==> config.mk <==
export PLATFORM = asap7
export DESIGN_NAME = alu_exec_unit
export DESIGN_NICKNAME = d
export VERILOG_FILES = /design/src/rtl/alu_exec_unit.sv
export SDC_FILE = /design/constraint.sdc
export NUM_CORES = 1
export LEC_CHECK = 0
export BUFFER_PORTS_ARGS = -buffer_cell BUFx2_ASAP7_75t_R
export CAP_MARGIN = 20
export CORE_ASPECT_RATIO = 2
export CORE_MARGIN = 1.2
export CORE_UTILIZATION = 47
export CORNER = TC
export DETAILED_ROUTE_END_ITERATION = 8
export HOLD_SLACK_MARGIN = 10.0
export PLACE_DENSITY = 0.78
export SKIP_CTS_REPAIR_TIMING = 1
export SYNTH_ARGS = -nofsm -noshare
export SYNTH_HDL_FRONTEND = slang
export SYNTH_SLANG_ARGS = --single-unit
==> constraint.sdc <==
# times in ps, capacitances in fF
create_clock -name clk -period 630 [get_ports clk]
set_input_delay 31.5 -clock clk [delete_from_list [all_inputs] [get_ports clk]]
set_output_delay 31.5 -clock clk [all_outputs]
set_load 0.5 [all_outputs]
==> src/rtl/alu_exec_unit.sv <==
// rtl/alu_exec_unit.sv - multi-cycle ALU execute stage with start/done handshake
// Single-cycle logic/arithmetic ops; shifts step one bit per clock.
module alu_exec_unit #(
   parameter int DATA_W  = 16,
   parameter int SHAMT_W = 4
) (
   input  logic               clk,
   input  logic               rst_n,
   input  logic               start,
   input  logic [3:0]         alu_cnt,
   input  logic [DATA_W-1:0]  op_a,
   input  logic [DATA_W-1:0]  op_b,
   input  logic [SHAMT_W-1:0] shamt,
   output logic               busy,
   output logic               done,
   output logic [DATA_W-1:0]  result,
   output logic               flag_s,
   output logic               flag_z,
   output logic               flag_c,
   output logic               flag_v,
   output logic               illegal
);
   localparam int MSB = DATA_W - 1;

   typedef enum logic [1:0] {IDLE, SHIFT, DONE} state_t;

   state_t             state, state_d;
   logic [1:0]         shop_q, shop_d;
   logic [DATA_W-1:0]  work_q, work_d;
   logic [SHAMT_W-1:0] cnt_q, cnt_d;
   logic [DATA_W-1:0]  res_q, res_d;
   logic               c_q, c_d, v_q, v_d, ill_q, ill_d;

   logic [DATA_W:0]    sum;
   logic [DATA_W-1:0]  op_res, sh_w;
   logic               op_c, op_v, op_ill, sh_c, is_shift;

   // Result of a request that completes in its accept cycle (incl. zero-length shifts)
   always_comb begin
      sum    = '0;
      op_res = '0;
      op_c   = 1'b0;
      op_v   = 1'b0;
      op_ill = 1'b0;
      case (alu_cnt)
         4'b0000: begin
            sum    = {1'b0, op_a} + {1'b0, op_b};
            op_res = sum[MSB:0];
            op_c   = sum[DATA_W];
            op_v   = (op_a[MSB] == op_b[MSB]) && (op_res[MSB] != op_a[MSB]);
         end
         4'b0001: begin
            op_res = op_a - op_b;
            op_c   = op_a < op_b;
            op_v   = (op_a[MSB] != op_b[MSB]) && (op_res[MSB] != op_a[MSB]);
         end
         4'b0010: op_res = op_a & op_b;
         4'b0011: op_res = op_a | op_b;
         4'b0100: op_res = op_a ^ op_b;
         4'b0110, 4'b1100, 4'b1101: op_res = op_b;
         4'b1000, 4'b1001, 4'b1010, 4'b1011: op_res = op_a;
         default: op_ill = 1'b1;
      endcase
   end

   always_comb begin
      sh_w = work_q;
      sh_c = 1'b0;
      case (shop_q)
         2'b00: begin sh_w = {work_q[MSB-1:0], 1'b0};       sh_c = work_q[MSB]; end
         2'b01: begin sh_w = {work_q[MSB-1:0], work_q[MSB]}; sh_c = work_q[MSB]; end
         2'b10: begin sh_w = {1'b0, work_q[MSB:1]};          sh_c = work_q[0];   end
         default: begin sh_w = {work_q[MSB], work_q[MSB:1]}; sh_c = work_q[0];   end
      endcase
   end

   assign is_shift = (alu_cnt[3:2] == 2'b10);

   always_comb begin
      state_d = state;
      shop_d  = shop_q;
      work_d  = work_q;
      cnt_d   = cnt_q;
      res_d   = res_q;
      c_d     = c_q;
      v_d     = v_q;
      ill_d   = ill_q;
      case (state)
         IDLE: begin
            if (start) begin
               shop_d = alu_cnt[1:0];
               if (is_shift && (shamt != '0)) begin
                  work_d  = op_a;
                  cnt_d   = shamt;
                  state_d = SHIFT;
               end else begin
                  res_d   = op_res;
                  c_d     = op_c;
                  v_d     = op_v;
                  ill_d   = op_ill;
                  state_d = DONE;
               end
            end
         end
         SHIFT: begin
            work_d = sh_w;
            cnt_d  = cnt_q - 1'b1;
            if (cnt_q == SHAMT_W'(1)) begin
               res_d   = sh_w;
               c_d     = sh_c;
               v_d     = 1'b0;
               ill_d   = 1'b0;
               state_d = DONE;
            end
         end
         default: state_d = IDLE;
      endcase
   end

   always_ff @(posedge clk) begin
      if (!rst_n) begin
         state  <= IDLE;
         shop_q <= '0;
         work_q <= '0;
         cnt_q  <= '0;
         res_q  <= '0;
         c_q    <= 1'b0;
         v_q    <= 1'b0;
         ill_q  <= 1'b0;
      end else begin
         state  <= state_d;
         shop_q <= shop_d;
         work_q <= work_d;
         cnt_q  <= cnt_d;
         res_q  <= res_d;
         c_q    <= c_d;
         v_q    <= v_d;
         ill_q  <= ill_d;
      end
   end

   // Flags are zero after reset even though result is zero
   logic valid_q;
   always_ff @(posedge clk) begin
      if (!rst_n)               valid_q <= 1'b0;
      else if (state_d == DONE) valid_q <= 1'b1;
   end

   assign busy    = (state != IDLE);
   assign done    = (state == DONE);
   assign illegal = done & ill_q;
   assign result  = res_q;
   assign flag_s  = res_q[MSB];
   assign flag_z  = valid_q & (res_q == '0);
   assign flag_c  = c_q;
   assign flag_v  = v_q;
endmodule

==> impl_metrics.tcl, run 1 <==
set metrics [dict create \
    min_period_ps 400 \
    grt_pass1_wl_mm 3.48 \
    cp_slowest_cell "DFFHQNx1" \
    nets 836 \
    die_h_um 21.7 \
    relSlewSlack_pct 41.5 \
    wl_m3_mm 1.31 \
    holdWs_ps 18.6 \
    synth.distinct_cells 41 \
    power_mw 0.287 \
    start_util_pct 48.3 \
    outcome "complete, no violations" \
    p_leak_nw 73.3 \
    io_pins 66 \
    dpl_worst_slack_ps 216 \
    ys_warn_count 1 \
    grt_max_degree 46 \
    synth.most_common_cell "AO21x1" \
    pwr_density_cell_nw_per_um2 3140 \
    synth-adder-area-share_pct 4.52 \
    finalSetupViolCount 0 \
    hold_violations 0 \
    synth_area_leaders "DFFHQNx1 15%, AO21x1 11%, AND2x2 6.7%, AO22x1 6.2%, BUFx2 5.3%" \
    endpoint_kind "flop" \
    drv_cap 0 \
    grt_usage_pct 10.2 \
    rsz0062_at_grt "no" \
    finClkSkew_ps 3.66 \
    grt-ovfl-total 0 \
    max_stage_delay_ps 116 \
    synth-compound-area-share_pct 40.2 \
    m2_length_um 678 \
    synth-simple-area-share_pct 25.5 \
    synthXorXnorAreaFrac_pct 4.41 \
    drtAntennaViolNets 0 \
    synth_flop_cell "DFFHQNx1" \
    drive_gt1_share_pct 37.0 \
    critPathBufInv 1 \
    fp.dieArea_um2 261 \
    clk_path_buf_depth 2 \
    wl_per_cell_um 2.45 \
    required_ps 678 \
    avgSynthCellArea_um2 0.111 \
    avgViaCountPerCell 7.92 \
    wirelength_mm 2.28 \
    setup-tns-final_ps 0 \
    async_flop_share_pct 0 \
    placementRows 70 \
    cts.sinks 44 \
    synth_comb_area_leader "compound AO/OA/AOI/OAI gates" \
    crit_arrival_ps 448 \
    dr_wl_m4_um 177 \
    final_area_um2 91.4 \
    synthCells 789 \
    yosys.area.top_type_share_pct 14.7 \
    clock_latency_ps 58 \
    htreeDepth 2 \
    startpoint_type "flop" \
    crit_type "reg -> reg" \
    synth_seq_area_share_pct 14.7 \
    dp_hpwl_mm 1.78 \
    crit_fanout 19 \
    drc 0 \
    coreArea_um2 181 \
    slew_violations 0 \
    fp.dieW_um 12.0 \
    dr.pass1.iters 4 \
    syn-cell-area_um2 87.3 \
    post_dp_cell_area_um2 90.6 \
    vias 7377 \
    netlist.top_cell.by_area "DFFHQNx1" \
    portBuffers 65 \
    synth_common_cells "111 x AO21x1, 79 x INVx1, 67 x AND2x2, 64 x BUFx2, 49 x NOR2x1" \
    hp-class "in -> reg" \
    fillers 1014 \
    crit_family "compound AO/OA/AOI/OAI gates" \
    numCtsBuffers 5 \
    syn-num-nets 834 \
    tightestPinTransition_ps 187 \
    path_cells "INVx1 -> OA21x2 -> NOR2x1 -> AO21x1 -> AO211x2 -> AO211x2 -> OA31x2" \
    first_iter_violations 191 \
    irDropWorstVdd_v 0.00117 \
    clk_transition_reported_paths_ps 26 \
    timing.critical_path.mode_cell "AO211x2" \
    gp_congestion 0.582 \
    num_antenna_cells 0 \
    cts-root-buf "BUFx4" \
    ys_ff_latch 44 \
    grt_pass1_vias 6755 \
    cts_tree "built" \
    fin_ws_ps 230 \
    fmax_ghz 2.50 \
    fin_crit_sh_pct 63.5 \
    area_delta_synth_final_pct 4.69 \
]
metrics by stage:
step / instances / util, %
final: 931 / 50.6
after global routing: 931 / 50.6
after CTS: 930 / 50.6
after detailed placement: 923 / 50.2
after global placement: 923 / 50.2
after floorplan: 789 / -
power by group:
group / switching, mW / leakage [nW] / total, mW / internal [mW]
Sequential: 0.00672 / 9.78 / 0.0969 / 0.0902
Combinational: 0.0747 / 62.7 / 0.141 / 0.0666
Clock: 0.0281 / 0.870 / 0.0484 / 0.0203
Total: 0.110 / 73.3 / 0.287 / 0.177
kinds of logic (layout without fill, tap and decap cells):
kind of cell,after synthesis,in the layout
flip-flops,44,44
AND/OR/NAND/NOR,243,243
buffers and inverters,154,156
adder cells (fa/ha/maj),29,29
AO/OA/AOI/OAI,295,295
XOR/XNOR,24,24
sequential cells by signal, summed over array words and instances (netlist names):
| register | count |
|---|---|
| result | 16 |
| work_q | 16 |
| cnt_q | 4 |
| shop_q | 2 |
| state | 2 |
| flag_c | 1 |
| flag_v | 1 |
| ill_q | 1 |
| valid_q | 1 |
metal layers:
| layer | vias to the layer above | GRT usage [%] | part of all wire, % |
|---|---|---|---|
| M7 | - | 0 | 0 |
| M6 | 0 | 0 | 0 |
| M5 | 0 | 4.04 | 4.9 |
| M4 | 70 | 1.18 | 7.8 |
| M3 | 469 | 24.6 | 58 |
| M2 | 4005 | 18.6 | 30 |
| M1 | 2833 | - | - |
layout make-up:
cell class	count	area, um2	area share, %
inverter	79	3.46	3.78
tap	140	4.08	4.47
sequential	44	12.8	14.0
timing repair buffer	70	5.16	5.65
multi-input combinational	591	65.1	71.3
clock buffer	7	0.744	0.813
placed cells by master, fill, tap and decap left out, types with 27 or more instances in the layout:
cell and count:
BUFx2 66, AO22x1 41, DFFHQNx1 44, AND3x1 30
OA211x2 27, NAND2x1 38, OA21x2 27, NOR2x1 49
INVx1 79, AND2x2 67, MAJx2 27, AO21x1 111
final timing paths:
path	startpoint	cells after the start	end	slack (ps)
worst max-delay path	shop_q[1]	7	result[15]	230
worst min-delay path	shamt[3]	3	cnt_q[3]	19
worst max register to register	shop_q[1]	7	result[15]	230
worst min register to register	valid_q	2	valid_q	68
worst reg2reg max path, delay by kind of cell, from the launching register on:
| family | cells | stage delay [ps] |
|---|---|---|
| AO/OA/AOI/OAI | 5 | 153 |
| AND/OR/NAND/NOR | 1 | 14 |
| flip-flops | 1 | 116 |
| buffers and inverters | 1 | 107 |
Power figures use the tool's default switching activity.
==> inputs of run 2 (changes only) <==
- clock period: 630 -> 395 ps (I/O delays scaled with it)
==> run 2 against run 1 <==
Net effect: clock-buffer cell count is 2 lower; worst setup slack worse by 180 ps; wire length fell by 2.8%; first-iteration DRC count up 23%.
==> impl_metrics.tcl, run 2 (synthesis results as in run 1) <==
set metrics [dict create \
    use_m3_pct 24.5 \
    p_comb_share_pct 51.3 \
    hp-class "in -> reg" \
    pwr_density_cell_nw_per_um2 4820 \
    grt_max_degree 46 \
    slew_violations 0 \
    io_pins 66 \
    cts-root-buf "BUFx4" \
    grt-ovfl-total 0 \
    coreArea_um2 181 \
    portBuffers 65 \
    relSlewSlack_pct 48.6 \
    min_period_ps 342 \
    numPlacedInstances 935 \
    tightestPinTransition_ps 165 \
    drtAntennaViolNets 0 \
    r2r-end "result[12]" \
    regToRegSetupSlack_ps 53 \
    fp.dieArea_um2 261 \
    dr.pass1.iters 4 \
    wl_per_cell_um 2.35 \
    grt_busiest_layer "M3" \
    fp.dieW_um 12.0 \
    nets 851 \
    power_frac_seq_pct 34.4 \
    htreeDepth 2 \
    clk_transition_reported_paths_ps 23 \
    setup-tns-final_ps 0 \
    worstHoldStart "op_a[0]" \
    fin_crit_sh_pct 86.5 \
    p_sw_mw 0.170 \
    fmax_ghz 2.93 \
    power_mw 0.447 \
    die_h_um 21.7 \
    fin_cells 944 \
    final_common_cell "AO21x1" \
    use_m4_pct 1.24 \
    crit_type "reg -> reg" \
    finalSetupViolCount 0 \
    hold-path-cell-count 3 \
    finClkSkew_ps 2.97 \
    crit_fanout 12 \
    hold_violations 0 \
    holdWs_ps 14.2 \
    worstHoldEndpoint "work_q[0]" \
    num_antenna_cells 0 \
    r2r-start "cnt_q[0]" \
    required_ps 449 \
    area_delta_synth_final_pct 6.01 \
    dp_hpwl_mm 1.78 \
    first_iter_violations 234 \
    drv_cap 0 \
    irDropWorstVdd_v 0.00215 \
    cts.sinks 44 \
    post_dp_cell_area_um2 91.8 \
    fin_util_pct 51.2 \
    startpoint_type "flop" \
    endpoint_kind "flop" \
    fin_ws_ps 53.3 \
    cts_tree "built" \
    placementRows 70 \
    clk_path_buf_depth 2 \
    avgViaCountPerCell 7.71 \
    p_clk_share_pct 14.3 \
    rsz0062_at_grt "no" \
    switching_share_pct 38.1 \
    grt_pass1_vias 6816 \
    vias 7279 \
    p_leak_nw 75.1 \
    crit_arrival_ps 396 \
    final_area_um2 92.6 \
    wirelength_mm 2.22 \
    drc 0 \
    gp_congestion 0.580 \
    start_util_pct 48.3 \
    dpl_worst_slack_ps 29.1 \
    reg2reg_depth 8 \
    grt_usage_pct 9.92 \
    gr-usage-m2_pct 17.8 \
    grt_pass1_wl_mm 3.40 \
    drive_gt1_share_pct 38.1 \
    clock_latency_ps 57 \
    p_int_mw 0.276 \
    layout_common_cells "111 x AO21x1, 79 x INVx1, 69 x BUFx2, 67 x AND2x2, 49 x NOR2x1" \
    numCtsBuffers 5 \
    outcome "complete, no violations" \
]
## run 2: cell count changes in the layout (fill, tap and decap cells not counted), sizes merged
cell	change
BUF	+13
## run 2: worst max-delay path, stage by stage, from the launching register on
cell and delay [ps]:
DFFHQNx1 67, INVx1 30, AND4x1 42, AO32x1 71, NOR2x1 23, AO21x1 29, OR2x2 27, AO211x2 24
OA31x2 23
## run 2: cell type report
type	count	area, um2
flip-flops and latches	44	12.8
repair buffers	85	6.55
clock buffers	5	0.510
fillers	1041	88.1
well taps	140	4.08
inverters	79	3.46
multi-input cells	591	65.1
## run 2: power by group through the flow
stage | Clock (mW) | Combinational (mW) | Sequential [mW]
2_1_floorplan | 0 | 0.198 | 0.157
3_3_place_gp | 0 | 0.224 | 0.159
3_5_place_dp | 0 | 0.226 | 0.159
4_1_cts | 0.0641 | 0.226 | 0.154
5_1_grt | 0.0674 | 0.238 | 0.154
6_report | 0.0638 | 0.229 | 0.154
## run 2: worst max-delay path by stage
stage / slack (ps) / start / depth (start not counted) / end
after floorplan: 65 / state[1] / 8 / flag_c
after global placement: 32 / op_b[0] / 11 / result[10]
after detailed placement: 29 / op_a[0] / 11 / result[12]
after CTS: 56 / cnt_q[0] / 8 / result[14]
after global routing: 46 / cnt_q[0] / 8 / result[12]
final: 53 / cnt_q[0] / 8 / result[12]
## run 2: layer usage
| metal | routed length (um) | share of wire [%] |
|---|---|---|
| M4 | 177 | 8.0 |
| M5 | 96 | 4.3 |
| M7 | 0 | 0 |
| M6 | 0 | 0 |
| M3 | 1290 | 58 |
| M2 | 650 | 29 |
==> inputs of run 3 (changes only) <==
- ABC_AREA: unset -> 1
- CORE_ASPECT_RATIO: 2 -> 1.5
==> run 3 against run 2 <==
Net effect: sequential power rose by 3%; final area about the same; core utilization grew 0.86 points; critical path depth up 1; power is 7.8% higher; combinational power grew 12%; clock-buffer cell count unchanged; die area decreased by 2.6%; clock power up 4.2%; maximum frequency is 2.7% higher; worst hold slack got worse by 2.8 ps; first-iteration DRC count decreased by 67%; critical endpoint is now result[7].
==> impl_metrics.tcl, run 3 <==
set metrics [dict create \
    finalSetupViolCount 0 \
    fp.dieW_um 13.4 \
    synth.most_common_cell "INVx1" \
    dr.pass1.iters 4 \
    required_ps 439 \
    clock_latency_ps 58 \
    slew_violations 0 \
    grt_pass1_vias 6463 \
    min_period_ps 333 \
    drv_cap 0 \
    rsz0062_at_grt "no" \
    yosys.area.top_type_share_pct 15.0 \
    die_h_um 18.9 \
    syn-cell-area_um2 85.6 \
    cts-root-buf "BUFx4" \
    synth_area_leaders "DFFHQNx1 15%, OAI21x1 10%, AOI21x1 10%, NOR2x1 7.5%, NAND2x1 7.2%" \
    synth_seq_area_share_pct 15.0 \
    drtAntennaViolNets 0 \
    avgSynthCellArea_um2 0.105 \
    endpoint_kind "flop" \
    syn-num-nets 860 \
    first_iter_violations 78 \
    hp-class "in -> reg" \
    grt_pass1_wl_mm 3.14 \
    irDropWorstVdd_v 0.00423 \
    drive_gt1_share_pct 30.8 \
    placementRows 60 \
    wl_per_cell_um 2.05 \
    synth_flop_cell "DFFHQNx1" \
    netlist.top_cell.by_area "DFFHQNx1" \
    clk_path_buf_depth 2 \
    htreeDepth 2 \
    grt-ovfl-total 0 \
    async_flop_share_pct 0 \
    p_leak_nw 73.8 \
    dp_hpwl_mm 1.71 \
    r2r-start "state[1]" \
    tightestPinTransition_ps 145 \
    crit_start "state[1]" \
    post_dp_cell_area_um2 91.1 \
    drc 0 \
    finClkSkew_ps 3.67 \
    worstHoldStart "start" \
    final_common_cell "INVx1" \
    area_delta_synth_final_pct 8.04 \
    wl_m3_mm 1.15 \
    numPlacedInstances 969 \
    layout_common_cells "134 x INVx1, 77 x OAI21x1, 76 x BUFx2, 75 x AOI21x1, 73 x NOR2x1" \
    wirelength_mm 2.02 \
    coreArea_um2 178 \
    portBuffers 65 \
    fp.dieArea_um2 254 \
    pwr_density_cell_nw_per_um2 5200 \
    cts.sinks 44 \
    synthCells 815 \
    cts_tree "built" \
    synth_common_cells "134 x INVx1, 77 x OAI21x1, 75 x AOI21x1, 73 x NOR2x1, 70 x NAND2x1" \
    nets 912 \
    crit_type "reg -> reg" \
    final_area_um2 92.5 \
    num_antenna_cells 0 \
    grt_max_degree 26 \
    outcome "complete, no violations" \
    fin_cells 986 \
    gp_congestion 0.595 \
    io_pins 66 \
    ys_ff_latch 44 \
    setup-tns-final_ps 0 \
    fillers 1038 \
    hold_violations 0 \
    fin_crit_sh_pct 84.3 \
    vias 6833 \
    crit_arrival_ps 377 \
    synth.distinct_cells 38 \
    clk_transition_reported_paths_ps 25 \
    relSlewSlack_pct 54.6 \
    numCtsBuffers 5 \
    m2_length_um 640 \
    start_util_pct 48.2 \
    grt_usage_pct 9.55 \
    avgViaCountPerCell 6.93 \
    dr_wl_m4_um 138 \
    startpoint_type "flop" \
    ys_warn_count 1 \
    fmax_ghz 3.00 \
    crit_fanout 14 \
]
-- run 3: changes by cell type after synthesis, moves of 15 or more --
cell	previous run	this run
OAI21x1	12	77
MAJx2	27	4
AND3x1	30	12
NOR2x1	49	73
AO21x1	111	69
OA21x2	27	42
NAND2x1	38	70
INVx1	79	134
AND2x2	67	46
AOI21x1	9	75
AO22x1	41	8
BUFx2	64	21
-- run 3: routing by layer --
| metal | part of all wire (%) | global-route usage (%) | vias to the layer above |
|---|---|---|---|
| M5 | 4.3 | 2.99 | 2 |
| M2 | 32 | 18.3 | 3702 |
| M1 | - | - | 2747 |
| M4 | 6.8 | 0.907 | 62 |
| M6 | 0 | 0 | 0 |
| M3 | 57 | 23.1 | 320 |
| M7 | 0 | 0 | - |
-- run 3: cell type report --
class	count	area, um2	area share, %
Inverter	144	6.44	6.97
Multi-Input combinational cell	584	62.5	67.5
Tap cell	120	3.50	3.78
Timing Repair Buffer	88	6.71	7.25
Clock inverter	1	0.0729	0.0788
Sequential cell	44	12.8	13.9
Clock buffer	5	0.510	0.552
-- run 3: final timing paths --
kind / endpoint / slack (ps) / cells after the start
worst max-delay path: result[7] / 62 / 9
worst min-delay path: shop_q[0] / 11 / 5
worst max register to register: result[7] / 62 / 9
worst min register to register: ill_q / 53 / 1
-- run 3: report_power, final --
| part | leakage [nW] | switching (mW) | internal (mW) |
|---|---|---|---|
| Combinational | 63.3 | 0.152 | 0.105 |
| Sequential | 9.87 | 0.00988 | 0.148 |
| Clock | 0.674 | 0.0423 | 0.0242 |
| Total | 73.8 | 0.204 | 0.277 |
-- run 3: logic make-up (layout without fill, tap and decap cells) --
| family | after synthesis | count (layout) | share of synthesized area, % |
|---|---|---|---|
| flip-flops | 44 | 44 | 15.0 |
| XOR/XNOR | 31 | 31 | 5.82 |
| AO/OA/AOI/OAI | 301 | 301 | 38.7 |
| buffers and inverters | 187 | 238 | 12.1 |
| adder cells (fa/ha/maj) | 6 | 6 | 1.09 |
| AND/OR/NAND/NOR | 246 | 246 | 27.3 |
-- run 3: worst max-delay path: stages, from the launching register on --
cell	delay, ps
DFFHQNx1	78
NAND2x2	28
NOR2x2	18
INVx2	16
NOR2x2	15
INVx2	14
OA21x2	50
INVx1	46
OA21x2	37
AOI21x1	11
-- run 3: stage by stage --
| stage | worst slack (ps) | utilization, % | power (mW) | hold slack (ps) |
|---|---|---|---|---|
| floorplan | 103 | - | 0.380 | 30.6 |
| global placement | 72.8 | 51.3 | 0.415 | 52.8 |
| detailed placement | 68.5 | 51.3 | 0.417 | 53.5 |
| CTS | 66.9 | 51.7 | 0.479 | -9.99 |
| global route | 48.8 | 52.1 | 0.498 | 11.0 |
| finish | 62.2 | 52.1 | 0.481 | 11.4 |
